## src/rtl/rvm_pkg.sv

```systemverilog
// Shared constants and types for the recycling sorter: status codes, FSM states,
// BCD limit and the classification verdict.
package rvm_pkg;

    localparam logic [2:0] CODE_READY    = 3'd0;
    localparam logic [2:0] CODE_CLASSIFY = 3'd1;
    localparam logic [2:0] CODE_CAN      = 3'd2;
    localparam logic [2:0] CODE_BOTTLE   = 3'd3;
    localparam logic [2:0] CODE_REJECT   = 3'd4;
    localparam logic [2:0] CODE_FULL     = 3'd5;

    localparam logic [3:0] BCD_MAX = 4'd9;

    typedef enum logic [2:0] {
        S_IDLE,
        S_CLASSIFY,
        S_ACCEPT,
        S_REJECT,
        S_WAIT_CLEAR
    } state_t;

    typedef struct packed {
        logic       accept;
        logic       inc_can;
        logic       inc_bottle;
        logic [2:0] code;
    } verdict_t;

    // A valid type whose bin is already at BCD_MAX is turned away as "bin full".
    function automatic verdict_t classify(input logic metal, input logic plastic,
                                          input logic [3:0] cans, input logic [3:0] bottles);
        verdict_t v;
        v.accept     = 1'b0;
        v.inc_can    = 1'b0;
        v.inc_bottle = 1'b0;
        v.code       = CODE_REJECT;
        if (metal && !plastic) begin
            if (cans < BCD_MAX) begin
                v.accept  = 1'b1;
                v.inc_can = 1'b1;
                v.code    = CODE_CAN;
            end else begin
                v.code = CODE_FULL;
            end
        end else if (plastic && !metal) begin
            if (bottles < BCD_MAX) begin
                v.accept     = 1'b1;
                v.inc_bottle = 1'b1;
                v.code       = CODE_BOTTLE;
            end else begin
                v.code = CODE_FULL;
            end
        end
        return v;
    endfunction

endpackage

```

## src/rtl/rvm_debounce.sv

```systemverilog
// Two-flop synchronizer followed by a debouncer: the output follows the input only
// after DEBOUNCE_CYCLES consecutive cycles of disagreement.
module rvm_debounce #(
    parameter int DEBOUNCE_CYCLES = 1000000
) (
    input  logic clk,
    input  logic reset,
    input  logic async_i,
    output logic db_o
);

    localparam int CNT_W = $clog2(DEBOUNCE_CYCLES + 1);

    logic [1:0]       sync_q;
    logic             db_q, db_d;
    logic [CNT_W-1:0] cnt_q, cnt_d;

    // Any agreeing cycle drops the count back to zero.
    always_comb begin
        db_d  = db_q;
        cnt_d = '0;
        if (sync_q[1] != db_q) begin
            if (cnt_q == CNT_W'(DEBOUNCE_CYCLES - 1))
                db_d = sync_q[1];
            else
                cnt_d = cnt_q + 1'b1;
        end
    end

    always_ff @(posedge clk) begin
        if (!reset) begin
            sync_q <= '0;
            db_q   <= 1'b0;
            cnt_q  <= '0;
        end else begin
            sync_q <= {sync_q[0], async_i};
            db_q   <= db_d;
            cnt_q  <= cnt_d;
        end
    end

    assign db_o = db_q;

endmodule

```

## src/rtl/rvm_sorter.sv

```systemverilog
// Reverse-vending sorter: classifies a chute item as can/bottle/invalid, drives the
// gate or reject flap for HOLD_CYCLES, and keeps saturating BCD bin counts.
module rvm_sorter
    import rvm_pkg::*;
#(
    parameter int DEBOUNCE_CYCLES = 1000000,
    parameter int HOLD_CYCLES     = 50000000
) (
    input  logic       clk,
    input  logic       reset,
    input  logic       item_present,
    input  logic       metal_detect,
    input  logic       plastic_detect,
    input  logic       clear_btn,
    output logic [2:0] data_out,
    output logic [3:0] can_counter,
    output logic [3:0] bottle_counter,
    output logic       gate_open,
    output logic       reject_out
);

    localparam int HOLD_W = $clog2(HOLD_CYCLES + 1);
    localparam int NUM_DB = 2;

    // Lane 0: item sensor, lane 1: clear button.
    logic [NUM_DB-1:0] db_in, db_out, db_prev_q;
    assign db_in = {clear_btn, item_present};

    genvar g;
    generate
        for (g = 0; g < NUM_DB; g++) begin : g_db
            rvm_debounce #(.DEBOUNCE_CYCLES(DEBOUNCE_CYCLES)) u_db (
                .clk    (clk),
                .reset  (reset),
                .async_i(db_in[g]),
                .db_o   (db_out[g])
            );
        end
    endgenerate

    logic item_db, item_rise, clear_rise;
    assign item_db    = db_out[0];
    assign item_rise  = db_out[0] & ~db_prev_q[0];
    assign clear_rise = db_out[1] & ~db_prev_q[1];

    // Material sensors are only synchronized; {plastic, metal} per stage.
    logic [1:0][1:0] sens_q;

    state_t            state_q, state_d;
    logic [HOLD_W-1:0] hold_q, hold_d;
    logic [2:0]        data_q, data_d;
    logic [3:0]        can_q, can_d, bottle_q, bottle_d;
    logic              gate_q, gate_d, reject_q, reject_d;
    verdict_t          verdict;

    assign verdict = classify(sens_q[1][0], sens_q[1][1], can_q, bottle_q);

    always_ff @(posedge clk) begin
        if (!reset) begin
            db_prev_q <= '0;
            sens_q    <= '0;
            state_q   <= S_IDLE;
            hold_q    <= '0;
            data_q    <= CODE_READY;
            can_q     <= '0;
            bottle_q  <= '0;
            gate_q    <= 1'b0;
            reject_q  <= 1'b0;
        end else begin
            db_prev_q <= db_out;
            sens_q    <= {sens_q[0], {plastic_detect, metal_detect}};
            state_q   <= state_d;
            hold_q    <= hold_d;
            data_q    <= data_d;
            can_q     <= can_d;
            bottle_q  <= bottle_d;
            gate_q    <= gate_d;
            reject_q  <= reject_d;
        end
    end

    // The hold runs to completion regardless of the item sensor.
    always_comb begin
        state_d = state_q;
        hold_d  = '0;
        case (state_q)
            S_IDLE:       if (item_rise) state_d = S_CLASSIFY;
            S_CLASSIFY:   state_d = verdict.accept ? S_ACCEPT : S_REJECT;
            S_ACCEPT,
            S_REJECT: begin
                if (hold_q == HOLD_W'(HOLD_CYCLES - 1))
                    state_d = S_WAIT_CLEAR;
                else
                    hold_d = hold_q + 1'b1;
            end
            S_WAIT_CLEAR: if (!item_db) state_d = S_IDLE;
            default:      state_d = S_IDLE;
        endcase
    end

    always_comb begin
        data_d   = data_q;
        can_d    = can_q;
        bottle_d = bottle_q;
        if (state_q == S_CLASSIFY) begin
            data_d = verdict.code;
            if (verdict.inc_can)    can_d    = can_q + 1'b1;
            if (verdict.inc_bottle) bottle_d = bottle_q + 1'b1;
        end else if (state_d == S_CLASSIFY) begin
            data_d = CODE_CLASSIFY;
        end else if (state_d == S_IDLE) begin
            data_d = (can_q == BCD_MAX && bottle_q == BCD_MAX) ? CODE_FULL : CODE_READY;
        end
        if (clear_rise) begin
            can_d    = '0;
            bottle_d = '0;
        end
        gate_d   = (state_d == S_ACCEPT);
        reject_d = (state_d == S_REJECT);
    end

    assign data_out       = data_q;
    assign can_counter    = can_q;
    assign bottle_counter = bottle_q;
    assign gate_open      = gate_q;
    assign reject_out     = reject_q;

endmodule

```

## config.mk

```make
export PLATFORM = asap7
export DESIGN_NAME = rvm_sorter
export DESIGN_NICKNAME = d
export VERILOG_FILES = /design/src/rtl/rvm_pkg.sv /design/src/rtl/rvm_debounce.sv /design/src/rtl/rvm_sorter.sv
export SDC_FILE = /design/constraint.sdc
export NUM_CORES = 1
export LEC_CHECK = 0
export ABC_AREA = 1
export BUFFER_PORTS_ARGS = -buffer_cell BUFx2_ASAP7_75t_R
export CORE_MARGIN = 1
export CORE_UTILIZATION = 40
export CORNER = WC
export CTS_BUF_LIST = BUFx4_ASAP7_75t_R BUFx8_ASAP7_75t_R BUFx16f_ASAP7_75t_R
export CTS_CLUSTER_DIAMETER = 25
export CTS_CLUSTER_SIZE = 16
export DETAILED_ROUTE_END_ITERATION = 10
export GPL_TIMING_DRIVEN = 1
export SLEW_MARGIN = 15
export SYNTH_ARGS = -nofsm -noshare
export SYNTH_HDL_FRONTEND = slang
export SYNTH_SLANG_ARGS = --single-unit
```

## constraint.sdc

```tcl
# times in ps, capacitances in fF
create_clock -name clk -period 365 [get_ports clk]
set_input_delay 91.25 -clock clk [delete_from_list [all_inputs] [get_ports clk]]
set_output_delay 91.25 -clock clk [all_outputs]
set_load 0.5 [all_outputs]
```

After elaboration in Yosys (flattened, before gate mapping)
Index checks and enable logic that the tools add are counted.
{"block": "word_totals", "ff_bits": 94, "out_inout_bits": 13}
{"block": "classes", "muxes": 19, "addsub": 5, "n_eq_ne": 14, "bitwise_logic": 8, "order_cmp": 2, "reduce_logical": 17}
{"op": "adder 20 x 1 -> 20 bit, second input constant", "count": 2}
{"op": "equality test 20 bit, second input constant", "count": 2}
{"op": "2-to-1 mux 3 bit", "count": 10}
{"op": "adder 26 x 1 -> 26 bit, second input constant", "count": 1}
{"op": "equality test 26 bit, second input constant", "count": 1}
{"op": "equality test 3 x 2 -> 1 bit, second input constant", "count": 4}
{"op": "one-hot mux 3 bit (4 select lines)", "count": 1}
{"op": "OR reduction 3 bit", "count": 3}
{"op": "adder 4 x 1 -> 4 bit, second input constant", "count": 2}
{"op": "equality test 4 bit, second input constant", "count": 2}
{"op": "less-than comparator 4 bit, second input constant", "count": 2}
{"op": "AND reduction 2 bit", "count": 4}
{"op": "equality test 3 x 1 -> 1 bit, second input constant", "count": 2}
{"op": "logical NOT 3 bit", "count": 2}
{"op": "2-to-1 mux 1 bit", "count": 6}
{"op": "NOT 1 bit", "count": 6}
{"op": "2-to-1 mux 4 bit", "count": 1}
{"op": "OR reduction 2 bit", "count": 2}
{"op": "equality test 3 bit, second input constant", "count": 1}
{"op": "logical AND 1 bit", "count": 3}
{"op": "nonzero test 3 bit", "count": 1}
{"op": "AND 1 bit", "count": 2}
{"op": "logical NOT 1 bit", "count": 2}
{"op": "2-to-1 mux 2 bit", "count": 1}
{"op": "!= test 1 bit", "count": 2}

Logic depth before layout (Yosys ltp)
Gate-level depths: netlist of run 1.
{"block": "logic_depth", "word_depth": 10, "ltp_mapped": 9}

Cells and area by module
From an unflattened synthesis of run 1, not the netlist that was laid out.
{"block": "hier_totals", "hier_cells": 567, "hier_area_um2": 74.606}
{"mod": "rvm_debounce", "n_inst": 2, "area_per_inst_um2": 19.187, "cells_per_inst": 141, "seq_area_each_um2": 6.707}
{"mod": "rvm_sorter", "n_inst": 1, "area_per_inst_um2": 36.231, "cells_per_inst": 285, "seq_area_each_um2": 13.997}

Worst setup path before layout of run 1
OpenSTA, ideal clock, no wires.
{"block": "synth_timing", "path_type": "reg-to-reg", "startpoint": "register g_db[0].u_db.cnt_q[2]", "endpoint": "register g_db[0].u_db.cnt_q[3]", "setup_ps": 29.1, "n_path_buf": 1, "slack_ps": -54.6, "arrival_time_ps": 390.5, "required_time_ps": 335.9, "path_stages_with_launch": 9, "path_cell_list": "DFFHQNx1 NOR2x2 NAND2x2 NOR2x2 NAND2x2 NOR2x2 AOI21x1 BUFx6f AND3x2"}
{"block": "synth_between", "elab_chain_cells": 2, "word_cells_on_any_way": 3}
{"item": "start, declared", "line": "rvm_debounce.sv:16", "source": "logic [CNT_W-1:0] cnt_q, cnt_d;"}
{"item": "start signal, assigned", "line": "rvm_debounce.sv:38", "source": "cnt_q <= cnt_d;"}
{"item": "parallel branches: the longest is 2 deep, another holds adder 20 x 1 -> 20 bit"}
Several ways; the timed one is not identified.
A chain may end at the register's enable or synchronous reset.

Worst setup path in the final report of run 1
{"block": "layout_timing", "startpoint": "register hold_q[1]", "endpoint": "register hold_q[22]"}
{"block": "layout_between", "elab_chain_cells": 2, "word_cells_on_any_way": 3}
{"item": "start, declared", "line": "rvm_sorter.sv:50", "source": "logic [HOLD_W-1:0] hold_q, hold_d;"}
{"item": "start signal, assigned", "line": "rvm_sorter.sv:73", "source": "hold_q <= hold_d;"}
{"item": "parallel branches: the longest is 2 deep, another holds adder 26 x 1 -> 26 bit"}
Several ways; the timed one is not identified.

==> results of run 1 <==
-- timing repair --
action / in CTS / in global routing
gates resized for setup: 13 / 20
gates cloned: 2 / 0
setup endpoints to repair: 58 / 71
hold endpoints to repair: 0 / 0
setup buffers: 13 / 13
pin swaps: 27 / 15
hold buffers: 0 / 0
-- critical path, delay by kind of cell, from the launching register on --
| kind | cells | cell delay, ps |
|---|---|---|
| simple gates | 6 | 197 |
| flops | 1 | 90 |
| compound gates | 2 | 72 |
-- registers in the layout, indices dropped and copies added, names as in the netlist --
signal,flops
g_db.u_db.sync_q,4
data_out,3
hold_q,26
reject_out,1
g_db.u_db.cnt_q,40
can_counter,4
state_q,3
gate_open,1
g_db.u_db.db_o,2
bottle_counter,4
db_prev_q,2
sens_q,4
-- power by group --
part           internal (W)  switching, W  leakage [nW]
combinational    0.00000341    0.00000498           826
sequential         0.000239   0.000000673           237
clock             0.0000558     0.0000837          30.1
total              0.000298     0.0000894          1090
-- path summary, 6_finish.rpt --
path	startpoint	to
worst max-delay path	hold_q[1]	hold_q[22]
worst min-delay path	plastic_detect	sens_q[1]
worst max register to register	hold_q[1]	hold_q[22]
worst min register to register	sens_q[1]	sens_q[3]
-- synthesized netlist by cell type --
| cell type | n | share of area, % |
|---|---|---|
| NOR3x1 | 7 | 1.7 |
| AND2x2 | 22 | 2.9 |
| INVx2 | 2 | 0.17 |
| OAI21x1 | 17 | 2.9 |
| OA21x2 | 10 | 1.5 |
| XOR2x2 | 11 | 2.6 |
| XNOR2x2 | 3 | 0.71 |
| AND4x2 | 1 | 0.17 |
| DFFHQNx1 | 94 | 41 |
| NAND2x1 | 58 | 7.5 |
| AND2x4 | 1 | 0.22 |
| NOR2x2 | 7 | 1.5 |
| AO21x1 | 8 | 1.0 |
| OR3x1 | 10 | 1.3 |
| NOR2x1 | 68 | 8.8 |
| NAND3x2 | 1 | 0.43 |
| BUFx2 | 4 | 0.43 |
| AOI221x1 | 1 | 0.30 |
| OR2x2 | 4 | 0.52 |
| AND3x2 | 2 | 0.30 |
| OR4x1 | 7 | 1.1 |
| AOI21x1 | 25 | 4.3 |
| AND3x1 | 46 | 6.0 |
| NAND3x1 | 8 | 1.9 |
| AOI211x1 | 1 | 0.26 |
| NAND2x2 | 5 | 1.1 |
| BUFx6f | 2 | 0.43 |
| AND3x4 | 4 | 1.2 |
| INVx1 | 101 | 6.6 |
| AND4x1 | 10 | 1.5 |
-- per-stage QoR --
stage	hold slack (ps)	total power, W	std cells	utilization [%]	area (um^2)
4_1_cts	13.7	0.000393	757	49.6	81.2
3_5_place_dp	72.3	0.000259	726	47.5	77.8
6_report	17.8	0.000389	770	50.5	82.7
2_1_floorplan	71.7	0.000257	540	-	68.1
3_3_place_gp	71.7	0.000259	726	47.5	77.8
5_1_grt	8.19	0.000400	770	50.5	82.7
-- placed cells by master, fill, tap and decap left out, types with 8 or more instances in the layout --
| master | netlist | final |
|---|---|---|
| BUFx4 | 0 | 9 |
| NAND2x2 | 5 | 12 |
| BUFx2 | 4 | 103 |
| NAND2x1 | 58 | 51 |
| XOR2x2 | 11 | 11 |
| AO21x1 | 8 | 8 |
| AND4x1 | 10 | 10 |
| DFFHQNx1 | 94 | 94 |
| INVx2 | 2 | 14 |
| OAI21x1 | 17 | 17 |
| OR3x1 | 10 | 10 |
| AND3x1 | 46 | 45 |
| AND2x2 | 22 | 19 |
| NOR2x2 | 7 | 13 |
| NOR2x1 | 68 | 62 |
| AOI21x1 | 25 | 25 |
| BUFx3 | 0 | 16 |
| OA21x2 | 10 | 10 |
| INVx1 | 101 | 92 |
-- logic make-up after synthesis --
family,Yosys count
AO/OA/AOI/OAI,62
XOR/XNOR,14
flip-flops,94
AND/OR/NAND/NOR,261
buffers and inverters,109
-- layer usage --
layer / share of wire [%] / global-route usage [%]
M6: 0 / 0
M4: 4.9 / 2.48
M7: 0 / 0
M5: 1.0 / 1.16
M3: 49 / 12.4
M2: 45 / 13.5
-- area by class of cell --
type,instances,area (um^2),area share (%)
Clock buffer,10,1.24,1.50
Tap cell,94,2.74,3.31
Clock inverter,6,0.510,0.617
Sequential cell,94,27.4,33.1
Multi-Input combinational cell,338,36.4,44.0
Timing Repair Buffer,125,9.78,11.8
Inverter,103,4.67,5.64
==> flow_summary.ini, run 1 <==
[run_status]
status = complete, but fails checks
violations = setup timing

[grt]
grt_pass1_wl_um = 1820
grt_pass1_vias = 4342
grt_max_degree = 17
grt-ovfl-total = 0
grt.total_usage_pct = 6.10

[die]
start_util_pct = 41.2
die_y_um = 15.0
io_pins = 19
num_rows = 47
dieArea_um2 = 224
coreArea_um2 = 164
die_x_um = 15.0

[clock_network]
clk_pin_slew_ps = 44
cts_tree = built
max-clock-path-buffers = 2
cts_max_level = 3
root_buffer = BUFx4
clock-sinks = 94
clock_latency_ps = 98
numCtsBuffers = 9

[placement]
gp_congestion = 0.558
io_buffers = 18
post-place-ws_ps = -24.5
dp_hpwl_um = 803

[cells_and_area]
n_antenna_cell = 0
drive_above_1_share_pct = 35.5
syn_to_final_growth_pct = 22.7
nNetsFinal = 677
num-fill-cells = 862

[sta]
tightest_slew_ps = 112
finalClockSkew_ps = 7.81
rsz0062_at_grt = true
slew_headroom_pct = 64.9
fmaxAchievable_ghz = 2.60
setup_violations = 46
period_share_pct = 105
report.final.slew_viol_count = 0
finalSetupTns_ps = -407
finalHoldViolCount = 0
min_period_ps = 385
worst_slack_ps = -19.6

[logic_synthesis]
synth_xor_area_share_pct = 3.33
yosys_warnings = 1
synth_seq_cells = 94
syn_inst = 540
syn_area_um2 = 67.4
synth.distinct_cells = 30
synth_comb_area_leader = simple AND/OR/NAND/NOR gates
avgSynthCellArea_um2 = 0.125
synthSimpleGateAreaFrac_pct = 38.1
synth_fa_ha_area_share_pct = 0
ys_seq_area_share_pct = 40.6
synth_fp_nets = 546
synth_compound_area_share_pct = 10.4

[power]
ir_worst_vdd_mv = 1.77
p_leak_nw = 1090
power_density_nw_per_um2 = 4700

[setup_path]
critPathMaxStageDelay_ps = 90
cpMaxStageDelayCell = DFFHQNx1
startpoint_type = register
worstPathArrival_ps = 459
cp_max_fo = 8
reg2reg_depth = 8
cp.required_ps = 440
ff2ff_setup_slack_ps = -20
cp_cell_sequence = NOR2x1, AND3x4, NAND2x2, NOR2x1, AOI21x1, AND2x6, OAI21x1, NOR2x1
critical_path_class = reg -> reg
crit_top_cell = NOR2x1
endpoint_kind = register

[routing]
wl_m2_um = 474
avgRoutedWirePerCell_um = 1.36
drc = 0
vias = 4394
wl_m4_um = 51
drt-pass1-iter-count = 2
drt-vias-per-instance = 5.71
drt_iter0_drc = 40
dr_wl_m3_um = 514
final_antenna_net_count = 0
finalWirelength_um = 1050

[worst_hold_path]
min_path_cells = 2
hold_path.class = in -> reg

[run]
drv_cap = 0
Note: power is estimated with default switching activity, not from simulation.
==> inputs of run 2 (changes only) <==
CORE_UTILIZATION = 30   (was 40)
==> run 2 against run 1 <==
- the run still ends with setup timing unresolved
- clock power shrank 7%
- wire length grew 2.4%
- combinational power shrank 1%
- first-iteration DRC count shrank 18%
- maximum frequency grew 0.63%
- power shrank 2.4%
==> flow_summary.ini, run 2 (synthesis results as in run 1) <==
[placement]
post-place-ws_ps = -27.0
io_buffers = 18
dp_hpwl_um = 827
gp_congestion = 0.545

[setup_path]
worstPathArrival_ps = 458
worstReg2RegEnd = hold_q[22]
cp_cell_sequence = NOR2x1, AND3x4, NAND2x2, NOR2x1, AOI21x1, AND2x4, OAI21x1, NOR2x1
cp.required_ps = 441
r2r_start = hold_q[1]
crit_top_cell = NOR2x1
cpMaxStageDelayCell = DFFHQNx1
endpoint_kind = register
crit_start = hold_q[1]
ff2ff_setup_slack_ps = -17
crit_end = hold_q[22]
critical_path_class = reg -> reg
cp_max_fo = 7
critPathMaxStageDelay_ps = 89
reg2reg_depth = 8
startpoint_type = register

[routing]
vias = 4461
drt_iter0_drc = 33
finalWirelength_um = 1080
drt-vias-per-instance = 5.61
drc = 0
avgRoutedWirePerCell_um = 1.35
drt-pass1-iter-count = 4
final_antenna_net_count = 0

[clock_network]
clock-sinks = 94
cts_max_level = 3
root_buffer = BUFx4
max-clock-path-buffers = 2
hold_buffers = 0
cts_tree = built
clk_pin_slew_ps = 39
numCtsBuffers = 9
clock_latency_ps = 97

[grt]
grtUsagem2_pct = 10.5
grt-ovfl-total = 0
m3_usage_pct = 10.1
grt_max_degree = 15
grt_pass1_vias = 4501
grt_pass1_wl_um = 1870
grt.total_usage_pct = 4.83
gr-usage-m4_pct = 1.65
grt_busiest_layer = M2

[sta]
report.final.slew_viol_count = 0
tightest_slew_ps = 102
worst_slack_ps = -17.2
finalHoldViolCount = 0
finalSetupTns_ps = -366
setup_violations = 36
fmaxAchievable_ghz = 2.62
rsz0062_at_grt = true
min_period_ps = 382
finalClockSkew_ps = 7.16
slew_headroom_pct = 68.2
period_share_pct = 105

[power]
power_density_nw_per_um2 = 4520
ir_worst_vdd_mv = 1.70
p_leak_nw = 1110

[worst_hold_path]
hold_path.class = in -> reg

[cells_and_area]
syn_to_final_growth_pct = 24.3
largestRegisters = g_db.u_db.cnt_q: 40 flops, hold_q: 26 flops
largest_register = g_db.u_db.cnt_q
final_common_cell = BUFx2
largest_register_ffs = 40
nNetsFinal = 686
mostFrequentLayoutCells = BUFx2, INVx1, DFFHQNx1
drive_above_1_share_pct = 36.2
n_antenna_cell = 0
post-route-util_pct = 37.7

[die]
die_y_um = 17.0
start_util_pct = 30.4
dieArea_um2 = 289
io_pins = 19
coreArea_um2 = 222
die_x_um = 17.0
num_rows = 55

[run_status]
status = complete, but fails checks
violations = setup timing

[run]
drv_cap = 0
## run 2: power by group
| part | switching [W] | internal [W] |
|---|---|---|
| clock network | 0.0000777 | 0.0000525 |
| registers | 0.000000626 | 0.000239 |
| logic | 0.00000479 | 0.00000346 |
| total | 0.0000831 | 0.000295 |
## run 2: per-layer routing
layer,vias up,wire length (um)
M7,-,0
M4,18,51
M3,97,542
M1,1971,-
M6,0,0
M5,0,18
M2,2375,464
## run 2: final cells by class
cell class	count	area (um^2)
fillers	1066	138
multi-input cells	338	36.5
flip-flops and latches	94	27.4
repair buffers	134	10.5
inverters	103	4.67
well taps	110	3.21
clock buffers	12	1.30
clock inverters	4	0.262
## run 2: critical path: cells and delay by family (launching register included)
kind,cells,cell delay [ps]
compound gates,2,74
simple gates,6,196
flops,1,89
## run 2: repair_timing
action                     CTS  global route
setup buffers               23            14
setup endpoints to repair   68            68
pin swaps                   23            29
resized for setup           14            27
cloned                       1             0
## run 2: worst min path at each step
stage / startpoint / to / cells past startpoint
2_1_floorplan: g_db[0].u_db.sync_q[0] / g_db[0].u_db.sync_q[1] / 1
3_3_place_gp: g_db[1].u_db.sync_q[0] / g_db[1].u_db.sync_q[1] / 1
3_5_place_dp: g_db[1].u_db.sync_q[0] / g_db[1].u_db.sync_q[1] / 1
4_1_cts: metal_detect / sens_q[0] / 2
5_1_grt: metal_detect / sens_q[0] / 2
6_report: plastic_detect / sens_q[1] / 2
## run 2: through the flow
stage / instance area [um^2] / instances / hold slack, ps / power, W
5_1_grt: 83.8 / 795 / 9.15 / 0.000390
3_5_place_dp: 78.1 / 742 / 71.2 / 0.000259
4_1_cts: 82.0 / 782 / 15.3 / 0.000383
2_1_floorplan: 68.1 / 540 / 71.7 / 0.000257
3_3_place_gp: 78.1 / 742 / 70.6 / 0.000259
6_report: 83.8 / 795 / 19.8 / 0.000379
